## src/rtl/sync_fifo_flags.sv

```systemverilog
// Single-clock 16x8 FIFO with registered read data and empty/partial/full status flags.
// Define FIFO_ERR_FLAGS_EN to add sticky overflow (OVF) and underflow (UDF) outputs.
module sync_fifo_flags #(
    parameter int unsigned WIDTH  = 8,
    parameter int unsigned DEPTH  = 16,
    parameter int unsigned PE_LVL = 4,
    parameter int unsigned PF_LVL = 12
) (
    input  logic             clk,
    input  logic             RESET,
    input  logic [WIDTH-1:0] DATA_IN,
    input  logic             WE,
    input  logic             RE,
    output logic [WIDTH-1:0] DOUT,
    output logic             EF,
    output logic             PEF,
    output logic             FF,
    output logic             PFF
`ifdef FIFO_ERR_FLAGS_EN
    ,
    output logic             OVF,
    output logic             UDF
`endif
);

    localparam int unsigned AW = $clog2(DEPTH);
    localparam logic [AW:0] FullCnt = (AW + 1)'(DEPTH);
    localparam logic [AW:0] PeCnt   = (AW + 1)'(PE_LVL);
    localparam logic [AW:0] PfCnt   = (AW + 1)'(PF_LVL);

    logic [AW:0]      wadd_q, radd_q;
    logic [AW:0]      count;
    logic [WIDTH-1:0] mem [DEPTH];
    logic [WIDTH-1:0] dout_q;
    logic             wr_en, rd_en;

    // Flags come only from registered pointers, so they never see WE/RE.
    always_comb begin
        count = wadd_q - radd_q;
        EF    = (count == '0);
        FF    = (count == FullCnt);
        PEF   = (count <= PeCnt);
        PFF   = (count >= PfCnt);
        wr_en = WE && !FF;
        rd_en = RE && !EF;
    end

    always_ff @(posedge clk or posedge RESET) begin
        if (RESET) begin
            wadd_q <= '0;
            radd_q <= '0;
            dout_q <= '0;
        end else begin
            if (wr_en) begin
                wadd_q <= wadd_q + 1'b1;
            end
            if (rd_en) begin
                radd_q <= radd_q + 1'b1;
                dout_q <= mem[radd_q[AW-1:0]];
            end
        end
    end

    // Storage has no reset; reads only ever touch entries already written.
    always_ff @(posedge clk) begin
        if (wr_en && !RESET) begin
            mem[wadd_q[AW-1:0]] <= DATA_IN;
        end
    end

    assign DOUT = dout_q;

`ifdef FIFO_ERR_FLAGS_EN
    logic ovf_q, udf_q;

    always_ff @(posedge clk or posedge RESET) begin
        if (RESET) begin
            ovf_q <= 1'b0;
            udf_q <= 1'b0;
        end else begin
            if (WE && FF) begin
                ovf_q <= 1'b1;
            end
            if (RE && EF) begin
                udf_q <= 1'b1;
            end
        end
    end

    assign OVF = ovf_q;
    assign UDF = udf_q;
`endif

endmodule

```

## config.mk

```make
export PLATFORM = asap7
export DESIGN_NAME = sync_fifo_flags
export DESIGN_NICKNAME = d
export VERILOG_FILES = /design/src/rtl/sync_fifo_flags.sv
export SDC_FILE = /design/constraint.sdc
export NUM_CORES = 1
export LEC_CHECK = 0
export ABC_AREA = 1
export ABC_CLOCK_PERIOD_IN_PS = 1170
export BUFFER_PORTS_ARGS = -buffer_cell BUFx2_ASAP7_75t_R
export CORE_MARGIN = 1
export CORE_UTILIZATION = 45
export CORNER = WC
export DETAILED_ROUTE_END_ITERATION = 12
export GPL_ROUTABILITY_DRIVEN = 0
export GPL_TIMING_DRIVEN = 0
export HOLD_SLACK_MARGIN = 6.0
export SLEW_MARGIN = 20
export SYNTH_ARGS = -nofsm -noshare
export SYNTH_HDL_FRONTEND = slang
export SYNTH_SLANG_ARGS = --single-unit
```

## constraint.sdc

```tcl
# times in ps, capacitances in fF
create_clock -name clk -period 1170 [get_ports clk]
set_input_delay 117 -clock clk [delete_from_list [all_inputs] [get_ports clk]]
set_output_delay 117 -clock clk [all_outputs]
set_load 0.5 [all_outputs]
```

# After elaboration in Yosys (flattened, before gate mapping)
# Memories as Yosys holds them, arrays and structs flattened. A register that Yosys moved wholly into a read port is not among the register bits.
# Cells that the tools add are included.
dict set report word_totals {
  inputBits 12
  regBits 10
  ram_bits 128
  mem_count 1
  word_cells 18
  output_inout_bits 12
}
# memory depth word_bits read_ports rd_ports_with_merged_regs wr line
set memory_table {}
lappend memory_table {mem 16 8 1 1 1 33} ;# logic [WIDTH-1:0] mem [DEPTH];
dict set report op_classes {
  n_lt_le_gt_ge 2
  eq_ne 1
  n_reduce_logical 7
  add_sub_neg 3
  n_mux 2
}
# cell count
set ops {}
lappend ops {{$add 5x1->5 const B} 2}
lappend ops {{$eq 5x5->1 const B} 1}
lappend ops {{$ge 5x4->1 const B} 1}
lappend ops {{$le 5x3->1 const B} 1}
lappend ops {{$logic_not 5->1} 1}
lappend ops {{$sub 5x5->5} 1}
lappend ops {{$logic_and 1x1->1} 3}
lappend ops {{$logic_not 1->1} 3}
lappend ops {{$mux 1} 2}

# Depth between registers and ports, before layout
# Gate-level depths: netlist of run 1.
dict set report logic_depth {
  ltp_word 7
  depth_mapped 13
  ltp_nobuf 11
}

# Worst setup path after synthesis of run 1
# No wires, ideal clock.
dict set report synth_timing {
  kind {register -> register}
  start {register radd_q[1]}
  end {memory mem[15][0]}
  path_buffers 1
  setup_ps 9.7
  arrival_ps 541.5
  slack_ps 618.8
  path_stages_with_launch 13
  synth_period_minus_slack_ps 551.2
  required_ps 1160.3
  cell_sequence {DFFASRHQNx1 INVx3 NOR2x2 NOR2x1 NAND2x1 AOI21x1 OAI21x1 INVx2 AOI21x1 NAND2x2 BUFx4f OAI21x1 NAND2x1}
}
dict set report synth_between {
  elab_chain_cells 7
}
# element line
set synth_lines {}
lappend synth_lines {{from (decl)} 31} ;# logic [AW:0] wadd_q, radd_q;
lappend synth_lines {{from (signal assigned)} 58} ;# radd_q <= radd_q + 1'b1;
lappend synth_lines {{$sub 5x5->5} 39} ;# count = wadd_q - radd_q;
lappend synth_lines {{$eq 5x5->1} 41} ;# FF = (count == FullCnt);
lappend synth_lines {{$logic_not 1->1} 44} ;# wr_en = WE && !FF;
lappend synth_lines {{$logic_and 1x1->1} 44}
lappend synth_lines {{$logic_and 1x1->1} 66} ;# if (wr_en && !RESET) begin
lappend synth_lines {{$mux 1} 66}
lappend synth_lines {{$mux 1 (implied by the code)} 67} ;# mem[wadd_q[AW-1:0]] <= DATA_IN;
lappend synth_lines {{to (decl)} 33}
# Every way passes these cells.

# Worst setup path after layout of run 1
dict set report layout_timing {
  start {register radd_q[1]}
  end {output port PEF}
}
dict set report layout_between {
  elab_chain_cells 2
}
# element line
set layout_lines {}
lappend layout_lines {{$sub 5x5->5} 39}
lappend layout_lines {{$le 5x3->1} 42} ;# PEF = (count <= PeCnt);
lappend layout_lines {{to (decl)} 16} ;# output logic PEF,
# Every way passes these cells.

==> impl_summary.md, run 1 <==
Clock tree
The number of clock buffers added by TritonCTS is 17. The root buffer cell is BUFx4_ASAP7_75t_R. The maximum root-to-sink buffer count is 2. The insertion delay of the later-clocked pin in the worst-skew pair is around 130 ps. The clock tree from TritonCTS is done.

The number of hold-repair buffers added at the cts stage is 0. Once the clock tree was built, the setup fixing pass inserted 0 buffers. The number of gates resized after CTS was 0.

The depth of the CTS H-tree is 4. The clock-pin slew on the worst setup and hold paths is approximately 27 ps. The number of clock sinks seen by CTS is 146.

Die
The floorplan step set the die height to 19.1 microns. The die extent in x is approximately 19 microns. Once the floorplan was initialized, standard cells occupied a little under half of the core. The number of placement rows is just over 60. The core region area is 285 sq um. The die covers about 360 sq um.

24 I/O pins were placed.

Power and ir drop
Combinational logic is responsible for about 53% of the overall power. The switching power total is 0.328 mW. Across the VDD grid, the largest voltage drop is 1560 uV. In this run the static leakage power is 1390 nW. The sequential group share of total power is between 30% and 40%.

The internal power consumption is 0.434 mW. The clock network accounts for between 10% and 20% of the total power. In this run switching power makes up between 40% and 50% of total power.

Dividing total power by cell area gives a power density of 5340 mW/mm^2.

Worst setup path
Setup slack on the worst reg-to-reg path comes out at a little over 500 ps. The worst endpoint required time is 1053 ps. The worst setup path is launched from a flip-flop. The nature of the critical path endpoint is a primary output. STA puts the critical path data arrival time at between 500 and 600 ps. The critical path goes through INVx3 -> NOR2x2 -> AOI21x1 -> OAI21x1 -> XNOR2x2 -> OA211x2 -> BUFx2 -> BUFx2. Among all stages on the critical path, the largest delay is contributed by DFFASRHQNx1_ASAP7_75t_R. Along the worst path, the maximum fanout reaches 10.

The cell family contributing the most delay on the critical path is flip-flops. The critical path class is flip-flop to primary output. In this design, the stage delay of the slowest critical-path cell is between 100 and 150 ps. The most frequent cell on the critical path is BUFx2_ASAP7_75t_R. The number of buffers and inverters on the critical path is 3.

Run status
The run finished with clean final reports.

Logic synthesis
Summed over its instances, the top area cell type makes up 28.4% of the synthesized netlist area. The cell area after synthesis is ~130 sq um. Synthesis inferred around 150 register bits. Among all flip-flop cells after synthesis, the most frequent one is DFFHQNx1_ASAP7_75t_R. The number of warning messages in the yosys log is 1. By count the netlist is led by INVx1_ASAP7_75t_R, OAI21x1_ASAP7_75t_R, NAND2x1_ASAP7_75t_R.

The part of the Yosys area used for sequential elements is 33.6%. Synthesis produced a netlist whose cell count is about 1,000. Synthesis instantiated 35 different standard cells from the library.

The post-synthesis area per instance is about 0.13 sq um. By area the synthesized netlist is led by DFFHQNx1_ASAP7_75t_R, NAND3x1_ASAP7_75t_R, OAI21x1_ASAP7_75t_R. The async set-or-reset flop fraction in the synthesized netlist is ~12%. The most repeated cell in the gate-level netlist after synthesis is INVx1_ASAP7_75t_R. The biggest area contributor in the post-synthesis netlist is DFFHQNx1_ASAP7_75t_R.

Route
In the routed design, unresolved DRC markers number 0. The via count is 8,801. After detailed routing, the average wire length per cell comes to between 2 and 3 microns. The first-pass detailed-route iteration total is 4.

For this block, the routed nets add up to around 3.2 mm of wire. The remaining antenna violation count is 0. Using the TritonRoute via totals, the vias-per-cell ratio works out to between 7 and 8.

In this run, the number of DRC markers left after iteration 0 of detailed routing was between 100 and 150.

Placement
The total cell area at the placement stage is ~140 sq um. Summed over all nets, the half-perimeter wirelength after detailed placement is around 2.2 mm. The number of buffers inserted by port buffering is 15.

STA
For this run, the top clock speed supported by timing is approximately 1400 MHz. In the finished design, the share of the clock period the worst path needs comes to between 60% and 70%. For the pin with the worst max-slew slack, the measured transition is ~200 ps. The clock arrives with 8.60 ps of skew. The setup violation total in the final timing report is 0.

Measured against its own limit, the worst slew margin works out to roughly 37%. The max-slew violation total from the final report is 0. Setup repair after global routing left no endpoint under its margin. After layout, the minimum clock period comes to about 700 ps. After routing, the total negative slack on setup checks comes to 0 ps. The worst hold margin is approximately 21 ps. The final-report hold violation count was 0.

Layout
The number of fill cells in the layout is ~1,500. After the last flow step, the layout net total stands at 1,086. The finished cells cover ~140 sq um.

The fraction of final layout cells sized beyond drive strength 1 is ~20%. The repair_antennas step left the layout with diodes totalling 0. From synthesis to final layout, the design area changed by 8.77%. In the final layout, the multi-input gates occupy 72.4 sq um. Across the whole layout, storage elements account for ~44 sq um.

Hold path
The worst hold path belongs to the class input pin to async pin.

GRT
The first global-routing pass estimated 4.59 mm of wire. The global routing usage summed across all routing layers is roughly a tenth. The number of global-route vias before repair is 7,474.

The largest net degree at the start of global routing is 23. The global route total overflow is 0.

Run
The max capacitance violation total is 0.
-- layout make-up --
| cell class | count | share of cell area [%] |
|---|---|---|
| Clock inverter | 10 | 0.857 |
| Timing Repair Buffer | 15 | 0.765 |
| Buffer | 89 | 5.06 |
| Inverter | 170 | 5.31 |
| Clock buffer | 22 | 3.38 |
| Tap cell | 124 | 2.53 |
| Multi-Input combinational cell | 617 | 50.7 |
| Sequential cell | 146 | 30.9 |
| Tie cell | 18 | 0.551 |
-- cell usage in the layout, fill, tap and decap left out, types with 6 or more instances in the layout --
| master | n |
|---|---|
| AO22x1_ASAP7_75t_R | 11 |
| AOI221x1_ASAP7_75t_R | 8 |
| NOR2x1_ASAP7_75t_R | 17 |
| TIEHIx1_ASAP7_75t_R | 18 |
| XOR2x2_ASAP7_75t_R | 8 |
| BUFx2_ASAP7_75t_R | 73 |
| BUFx10_ASAP7_75t_R | 18 |
| DFFASRHQNx1_ASAP7_75t_R | 18 |
| INVx5_ASAP7_75t_R | 7 |
| AO221x1_ASAP7_75t_R | 10 |
| AO21x1_ASAP7_75t_R | 40 |
| BUFx3_ASAP7_75t_R | 25 |
| INVx1_ASAP7_75t_R | 164 |
| OAI21x1_ASAP7_75t_R | 152 |
| NAND3x1_ASAP7_75t_R | 121 |
| AND2x2_ASAP7_75t_R | 11 |
| OR3x1_ASAP7_75t_R | 6 |
| AND3x1_ASAP7_75t_R | 10 |
| OA21x2_ASAP7_75t_R | 37 |
| DFFHQNx1_ASAP7_75t_R | 128 |
| NAND2x1_ASAP7_75t_R | 140 |
| AOI21x1_ASAP7_75t_R | 13 |
-- routing by layer --
| metal | vias up | routed length, microns | global-route usage (%) |
|---|---|---|---|
| M3 | 368 | 1540 | 21.1 |
| M7 | - | 0 | 0 |
| M2 | 5003 | 1390 | 26.9 |
| M1 | 3389 | - | - |
| M6 | 0 | 0 | 0 |
| M4 | 41 | 193 | 1.88 |
| M5 | 0 | 51 | 1.97 |
-- power groups by stage --
stage	Combinational (mW)	Sequential, mW	Clock (mW)
final	0.403	0.234	0.125
after detailed placement	0.403	0.239	0
after CTS	0.403	0.235	0.125
after global placement	0.401	0.239	0
after floorplan	0.337	0.236	0
after global routing	0.423	0.237	0.129
-- sequential cells by signal, indices dropped and copies added (netlist names) --
name,count
radd_q,5
wadd_q,5
DOUT,8
mem,128
-- through the flow --
| stage | power [mW] | util [%] | std cells | worst slack [ps] |
|---|---|---|---|---|
| 6_report | 0.763 | 50.2 | 1211 | 461 |
| 5_1_grt | 0.788 | 50.2 | 1211 | 440 |
| 4_1_cts | 0.763 | 50.2 | 1211 | 457 |
| 3_5_place_dp | 0.642 | 48.1 | 1179 | 514 |
| 3_3_place_gp | 0.639 | 48.1 | 1179 | 513 |
| 2_1_floorplan | 0.573 | - | 1040 | 619 |
-- worst paths after layout --
check                      cells after the start   endpoint  startpoint
hold reg to reg                                1    DOUT[5]     DOUT[5]
setup reg to reg                              12  mem[2][7]   radd_q[1]
min in group clk                               3  mem[3][0]  DATA_IN[0]
max in group asynchronous                      2  wadd_q[2]       RESET
hold / removal                                 2    DOUT[0]       RESET
setup / recovery                               8        PEF   radd_q[1]
-- kinds of logic (layout without fill, tap and decap cells) --
kind of cell,count (synthesis),after routing,share of synthesized area [%]
DFF,146,146,33.6
other,1,18,0.0333
and+or+nand+nor,321,321,28.6
buffers and inverters,259,306,11.3
xor gates and xnor gates,14,14,1.72
AOI/OAI and AO/OA,282,282,24.8
(Power assumes the default switching activity.)
==> run 2: changes to the inputs <==
Settings changed: ABC_CLOCK_PERIOD_IN_PS 1170 to 710.
Clock period 1170 ps to 710 ps, I/O delays scaled along.
==> run 2 against run 1 <==
Compared with the run above: clock skew fell by 0.34 ps; power is 65% higher; sequential share of layout area barely moved; largest power group unchanged; highest routed layer unchanged.
==> impl_summary.md, run 2 (synthesized netlist as in run 1, its figures left out) <==
Layout
The number of fill cells in the layout is 1,510 (-0.066%). The number of flip-flops under the largest register name was 128 (unchanged). From synthesis to final layout, the design area changed by 8.93%. The post-layout utilization of the core was 50.3% (+0.077 points).

The library cells used most frequently in the layout, excluding fill and tap cells, are INVx1_ASAP7_75t_R, OAI21x1_ASAP7_75t_R, NAND2x1_ASAP7_75t_R, DFFHQNx1_ASAP7_75t_R, NAND3x1_ASAP7_75t_R. The number of inserted diodes is 0 (unchanged). The most frequent standard cell in the layout excluding fill and tap cells is INVx1_ASAP7_75t_R. The fraction of final layout cells sized beyond drive strength 1 is 20.3% (+0.22 points). The final instance count without filler cells is 1,214 (+0.25%). The final non-filler cell area is 143 sq um (+0.15%). The final layout net count is 1,089 (+0.28%).

Worst setup path
The maximum fanout count along the critical path is 10 (unchanged). The arrival time of data at the critical path endpoint came to 766 ps (+174 ps). The worst setup path is launched from a flip-flop.

The nature of the critical path endpoint is a flip-flop. In this run the worst setup path begins at radd_q[1]. The critical path class is flip-flop to flip-flop.

The worst-case reg-to-reg path depth is 12 (unchanged). The register-to-register path setup slack came to 46 ps (-462 ps). The worst register-to-register path ends at mem[6][5].

The worst endpoint required time is 811 ps (-242 ps). The launching point of the worst reg2reg path is radd_q[1].

Die
The die extent in x is 19.1 microns (unchanged). The die outline height came to 19.1 microns (unchanged). The core region area is 285 sq um (unchanged).

The effective utilization at floorplan is 46.1% (unchanged). The number of placement rows was 62 (unchanged). The area of the die is 364 sq um (unchanged). The number of top-level pins is 24 (unchanged).

GRT
The largest net degree at the start of global routing is 23 (unchanged). The number of global-route vias before repair is 7,480 (+0.080%). The global route total overflow was 0 (unchanged).

The global routing usage summed across all routing layers is 10.7% (about the same). The global-route wire length before repair is 4.60 mm (about the same).

Route
The remaining antenna violation count was 0 (unchanged). The M3 wirelength from detailed routing is 1.54 mm (-0.13%). The final routed wire length divided by cell count is 2.62 microns (-0.18%). The detailed-routing wirelength on M2 came to 1.41 mm (+0.93%). The number of design rule violations left after detail routing is 0 (unchanged). The first-pass detailed-route iteration total is 3 (-1).

The ratio of routed vias to standard cells is 7.27 (about the same). The via count is 8,821 (+0.23%). The number of design-rule violations left by the first detailed-router iteration was 141 (+19%). The total M4 wirelength after detailed routing is 181 microns (-6.2%). The detailed-route wire length is 3.18 mm (about the same).

STA
The measured slew at the worst slew-check pin came to 205 ps (+2.27 ps). The final-report hold violation count is 0 (unchanged). The final critical path takes up roughly 94% of the cycle. The max-slew headroom at the worst pin is 35.8% (-0.71 points).

The max-slew violation total from the final report is 0 (unchanged). The time the worst path needs with I/O delays and setup is between 600 and 700 ps. The fmax is roughly 1500 MHz. The worst clock skew is 8.26 ps (-0.336 ps). The setup violation total in the final timing report is 0 (unchanged). The accumulated negative setup slack was 0 ps (unchanged). Setup repair after global routing left no endpoint under its margin.

Clock tree
The maximum root-to-sink buffer count is 2 (unchanged). The number of CTS-inserted buffers was 17 (unchanged). The insertion delay of the later-clocked pin in the worst-skew pair came to 128 ps (about the same).

The clock tree from TritonCTS is done. The number of clock sinks seen by CTS is 146 (unchanged). The cell sitting at the root of the clock tree is a BUFx4_ASAP7_75t_R.

The clock-pin slew on the worst setup and hold paths is 27 ps (about the same). The post-cts sizing count came to 0 (unchanged). The depth of the CTS H-tree was 4 (unchanged).

Power and ir drop
The portion of total power attributed to combinational logic is 52.9% (about the same). The total power per unit cell area came to 8790 mW/mm^2 (+65%). The fraction of power consumed by the clock network is 16.4% (about the same). The sequential group share of total power is 30.7% (about the same). The switching power total is 0.541 mW (+65%).

The internal power consumption came to 0.715 mW (+65%). The switching share of total power is 43.0% (+0.055 points). The largest vdd supply drop is 2580 uV (+65%). The leakage power total is 1390 nW (+0.20%).

Placement
The number of placed instances, taps included is 1,179 (unchanged). The number of buffers inserted by port buffering is 15 (unchanged). The total cell area at the placement stage is 137 sq um (unchanged).

The final HPWL from detailed placement is 2.24 mm (unchanged).

Run status
The run finished with clean final reports.

Hold path
The startpoint identified for the worst hold timing path is DATA_IN[7]. The worst hold path belongs to the class input pin to flip-flop. The number of cells on the worst hold path is 3. The worst hold path terminates at mem[3][7].

Run
The max capacitance violation total is 0 (unchanged).
[run 2: how the worst max path moves through the flow]
stage               depth (start not counted)  slack (ps)    endpoint
CTS                                         8          43         PEF
global placement                           12          53   mem[2][7]
global route                                8          26         PEF
floorplan                                  12         159  mem[15][0]
detailed placement                         12          54   mem[2][7]
finish                                     12          46   mem[6][5]
[run 2: area by class of cell]
type	instances	area (sq um)	area share (%)
Buffer	89	7.23	5.05
Clock buffer	22	4.83	3.37
Clock inverter	10	1.22	0.856
Inverter	170	7.58	5.30
Multi-Input combinational cell	617	72.4	50.6
Sequential cell	146	44.1	30.8
Tap cell	124	3.62	2.53
Tie cell	18	0.787	0.550
Timing Repair Buffer	18	1.31	0.917
[run 2: timing repair]
item                      in CTS  in global routing
setup buffers                  0                  0
hold buffers                   2                  1
hold endpoints to repair      18                  3
[run 2: worst max-delay path, stage by stage (launching register included)]
cell                     delay [ps]
DFFASRHQNx1_ASAP7_75t_R         125
INVx3_ASAP7_75t_R                56
NOR2x2_ASAP7_75t_R               35
NOR2x1_ASAP7_75t_R               27
NAND2x1_ASAP7_75t_R              24
AOI21x1_ASAP7_75t_R              23
OAI21x1_ASAP7_75t_R              54
OAI21x1_ASAP7_75t_R              25
BUFx3_ASAP7_75t_R                49
NOR2x1_ASAP7_75t_R               80
BUFx3_ASAP7_75t_R                86
NAND3x1_ASAP7_75t_R              25
NAND2x1_ASAP7_75t_R              23
[run 2: power by group through the flow]
stage	Sequential [mW]	Clock, mW	Combinational (mW)
after floorplan	0.389	0	0.554
after global placement	0.393	0	0.660
after detailed placement	0.394	0	0.663
after CTS	0.386	0.206	0.664
after global routing	0.390	0.212	0.696
final	0.386	0.206	0.665
[run 2: stage by stage]
step	total power, mW	hold WS [ps]	worst slack (ps)
2_1_floorplan	0.943	79.2	159
5_1_grt	1.30	7.36	26.3
4_1_cts	1.26	6.37	42.6
3_5_place_dp	1.06	84.5	54.2
3_3_place_gp	1.05	83.5	53.0
6_report	1.26	9.69	45.7
[run 2: layer usage]
metal	vias up	share of wire (%)	GRT usage (%)
M3	362	48	21.1
M7	-	0	0
M4	41	5.7	1.89
M5	0	1.7	1.97
M6	0	0	0
M1	3395	-	-
M2	5023	44	26.8
==> run 3: changes to the inputs <==
Settings changed: CTS_BUF_LIST set to BUFx16f_ASAP7_75t_R.
==> run 3 against run 2 <==
Compared with the run above: sequential power about the same; clock skew is 4.3 ps higher; hold slack better by 12 ps; first-iteration DRC count rose by 5.7%; fmax rose by 0.97%; combinational power barely moved; largest power group unchanged; sequential share of layout area down 0.26 points; routed wire length about the same; via count down 0.58%.
==> impl_summary.md, run 3 (synthesized netlist as in run 1, its figures left out) <==
Run status
The run finished with clean final reports.

Power and ir drop
The total power per unit cell area is 8990 mW/mm^2 (+2.3%). The largest vdd supply drop is 2910 uV (+13%). The leakage power total came to 1420 nW (+2.3%).

Layout
The number of flip-flops under the largest register name was 128 (unchanged). The area added between synthesis and finish is 9.87%. The number of fill cells in the layout is 1,506 (-0.26%).

The final layout net count is 1,086 (-0.28%). The library cell used most frequently in the layout, excluding fill and tap cells, is INVx1_ASAP7_75t_R. The number of inserted diodes is 0 (unchanged). The post-layout utilization of the core is 50.7% (+0.43 points). The fraction of final layout cells sized beyond drive strength 1 is 20.1% (-0.22 points).

In the layout the commonest cells are INVx1_ASAP7_75t_R, OAI21x1_ASAP7_75t_R, NAND2x1_ASAP7_75t_R, DFFHQNx1_ASAP7_75t_R, NAND3x1_ASAP7_75t_R.

Placement
The final HPWL from detailed placement came to 2.24 mm (unchanged). The number of buffers inserted by port buffering is 15 (unchanged).

Clock tree
The clock-pin slew on the worst setup and hold paths came to 18 ps (-9 ps). The number of CTS-inserted buffers is 17 (unchanged). The depth of the CTS H-tree is 4 (unchanged).

Clock tree synthesis selected as its root buffer the cell BUFx16f_ASAP7_75t_R. The insertion delay of the later-clocked pin in the worst-skew pair is 89 ps (-39 ps). The post-cts sizing count came to 0 (unchanged).

The post-CTS setup buffer count came to 0 (unchanged). The number of clock sinks seen by CTS is 146 (unchanged). The maximum root-to-sink buffer count is 2 (unchanged).

TritonCTS built the clock tree. The number of hold-repair buffers added at the cts stage was 0 (-2).

STA
The worst hold margin came to 21.3 ps (+11.6 ps). The measured slew at the worst slew-check pin is 206 ps (+0.452 ps). The final-report hold violation count is 0 (unchanged). The accumulated negative setup slack came to 0 ps (unchanged). The max-slew headroom at the worst pin is 35.7% (-0.14 points). The fmax is 1520 MHz (+0.97%).

Setup repair after global routing left no endpoint under its margin. The final cycle utilization of the critical path is 92.7% (-0.90 points). The worst clock skew came to 12.5 ps (+4.27 ps). The setup violation total in the final timing report came to 0 (unchanged).

The time the worst path needs with I/O delays and setup is 658 ps (-6.37 ps). The max-slew violation total from the final report is 0 (unchanged).

Die
The effective utilization at floorplan is 46.1% (unchanged). The number of top-level pins is 24 (unchanged). The area of the die is 364 sq um (unchanged).

The number of placement rows is 62 (unchanged). The core region area was 285 sq um (unchanged). The die extent in x was 19.1 microns (unchanged). The die outline height is 19.1 microns (unchanged).

Run
The max capacitance violation total is 0 (unchanged).

Route
The via count came to 8,770 (-0.58%). The remaining antenna violation count is 0 (unchanged). The ratio of routed vias to standard cells is 7.24 (-0.33%). The first-pass detailed-route iteration total is 6 (+3).

The number of design-rule violations left by the first detailed-router iteration came to 149 (+5.7%). The number of design rule violations left after detail routing is 0 (unchanged). The detailed-route wire length is 3.18 mm (about the same). The final routed wire length divided by cell count was 2.62 microns (+0.15%).

Worst setup path
The critical path's largest stage delay is 123 ps (-2 ps). The worst setup path is captured at a flip-flop. In this run the critical register-to-register path is launched from radd_q[1]. The critical path class is flip-flop to flip-flop. The standard cell with the maximum stage delay on the critical path is DFFASRHQNx1_ASAP7_75t_R. The worst setup path is launched from a flip-flop. The critical path goes through INVx3 -> NOR2x2 -> NOR2x1 -> NAND2x1 -> AOI21x1 -> OAI21x1 -> OAI21x1 -> BUFx3 -> NOR2x1 -> BUFx3 -> NAND3x1 -> NAND2x1. The register-to-register path setup slack is 52 ps (+6 ps). The maximum fanout count along the critical path is 10 (unchanged). The number of buffers and inverters on the critical path is 3 (unchanged). The worst-case reg-to-reg path depth is 12 (unchanged).

The reg-to-reg endpoint is mem[2][7]. The arrival time of data at the critical path endpoint is 719 ps (-47 ps). The dominant delay contributor by cell family on the critical path is simple AND/OR/NAND/NOR gates.

The worst endpoint required time is 771 ps (-41 ps).

GRT
The number of global-route vias before repair came to 7,488 (+0.11%). The global-route wire length before repair came to 4.61 mm (+0.20%). The global route total overflow is 0 (unchanged). The global routing usage summed across all routing layers is 10.7% (+0.034 points). The largest net degree at the start of global routing is 23 (unchanged).

Hold path
The path category of the worst min-delay check is input pin to async pin.
[run 3: changes by cell type in the layout (fill, tap and decap cells not counted), sizes merged]
cell	before	now
BUF	129	123
INV	179	182
[run 3: power by group]
| part | total (mW) | switching, mW | internal [mW] |
|---|---|---|---|
| sequential | 0.387 | 0.0349 | 0.352 |
| clock | 0.247 | 0.0960 | 0.151 |
| combinational | 0.664 | 0.418 | 0.245 |
| total | 1.30 | 0.549 | 0.748 |
[run 3: metrics by stage]
| step | area (sq um) | worst slack (ps) | power [mW] | std cells |
|---|---|---|---|---|
| global placement | 137 | 53.0 | 1.05 | 1179 |
| finish | 144 | 52.0 | 1.30 | 1211 |
| CTS | 144 | 52.7 | 1.30 | 1211 |
| global route | 144 | 34.8 | 1.34 | 1211 |
| floorplan | 132 | 159 | 0.943 | 1040 |
| detailed placement | 137 | 54.2 | 1.06 | 1179 |
[run 3: area by class of cell]
type	instances	area [sq um]	area share (%)
multi-input combinational	617	72.4	50.2
sequential	146	44.1	30.6
inverter	170	7.58	5.25
buffer	89	7.23	5.01
clock buffer	19	6.09	4.22
tap	124	3.62	2.51
clock inverter	13	1.40	0.970
timing repair buffer	15	1.09	0.758
tie	18	0.787	0.545
[run 3: worst max-delay path by stage]
stage                 end  slack [ps]  cells past startpoint  startpoint
2_1_floorplan  mem[15][0]         159                     12   radd_q[1]
3_3_place_gp    mem[2][7]          53                     12   radd_q[1]
3_5_place_dp    mem[2][7]          54                     12   radd_q[1]
4_1_cts         mem[2][7]          53                     12   radd_q[1]
5_1_grt         mem[6][4]          35                     12   radd_q[1]
6_report        mem[2][7]          52                     12   radd_q[1]
[run 3: metal layers]
layer / global-route usage (%) / wire length [microns] / part of all wire, % / vias to the layer above
M1: - / - / - / 3389
M2: 26.8 / 1360 / 43 / 4949
M3: 21.2 / 1550 / 49 / 392
M4: 2.07 / 220 / 6.9 / 40
M5: 1.83 / 46 / 1.4 / 0
M6: 0 / 0 / 0 / 0
M7: 0 / 0 / 0 / -
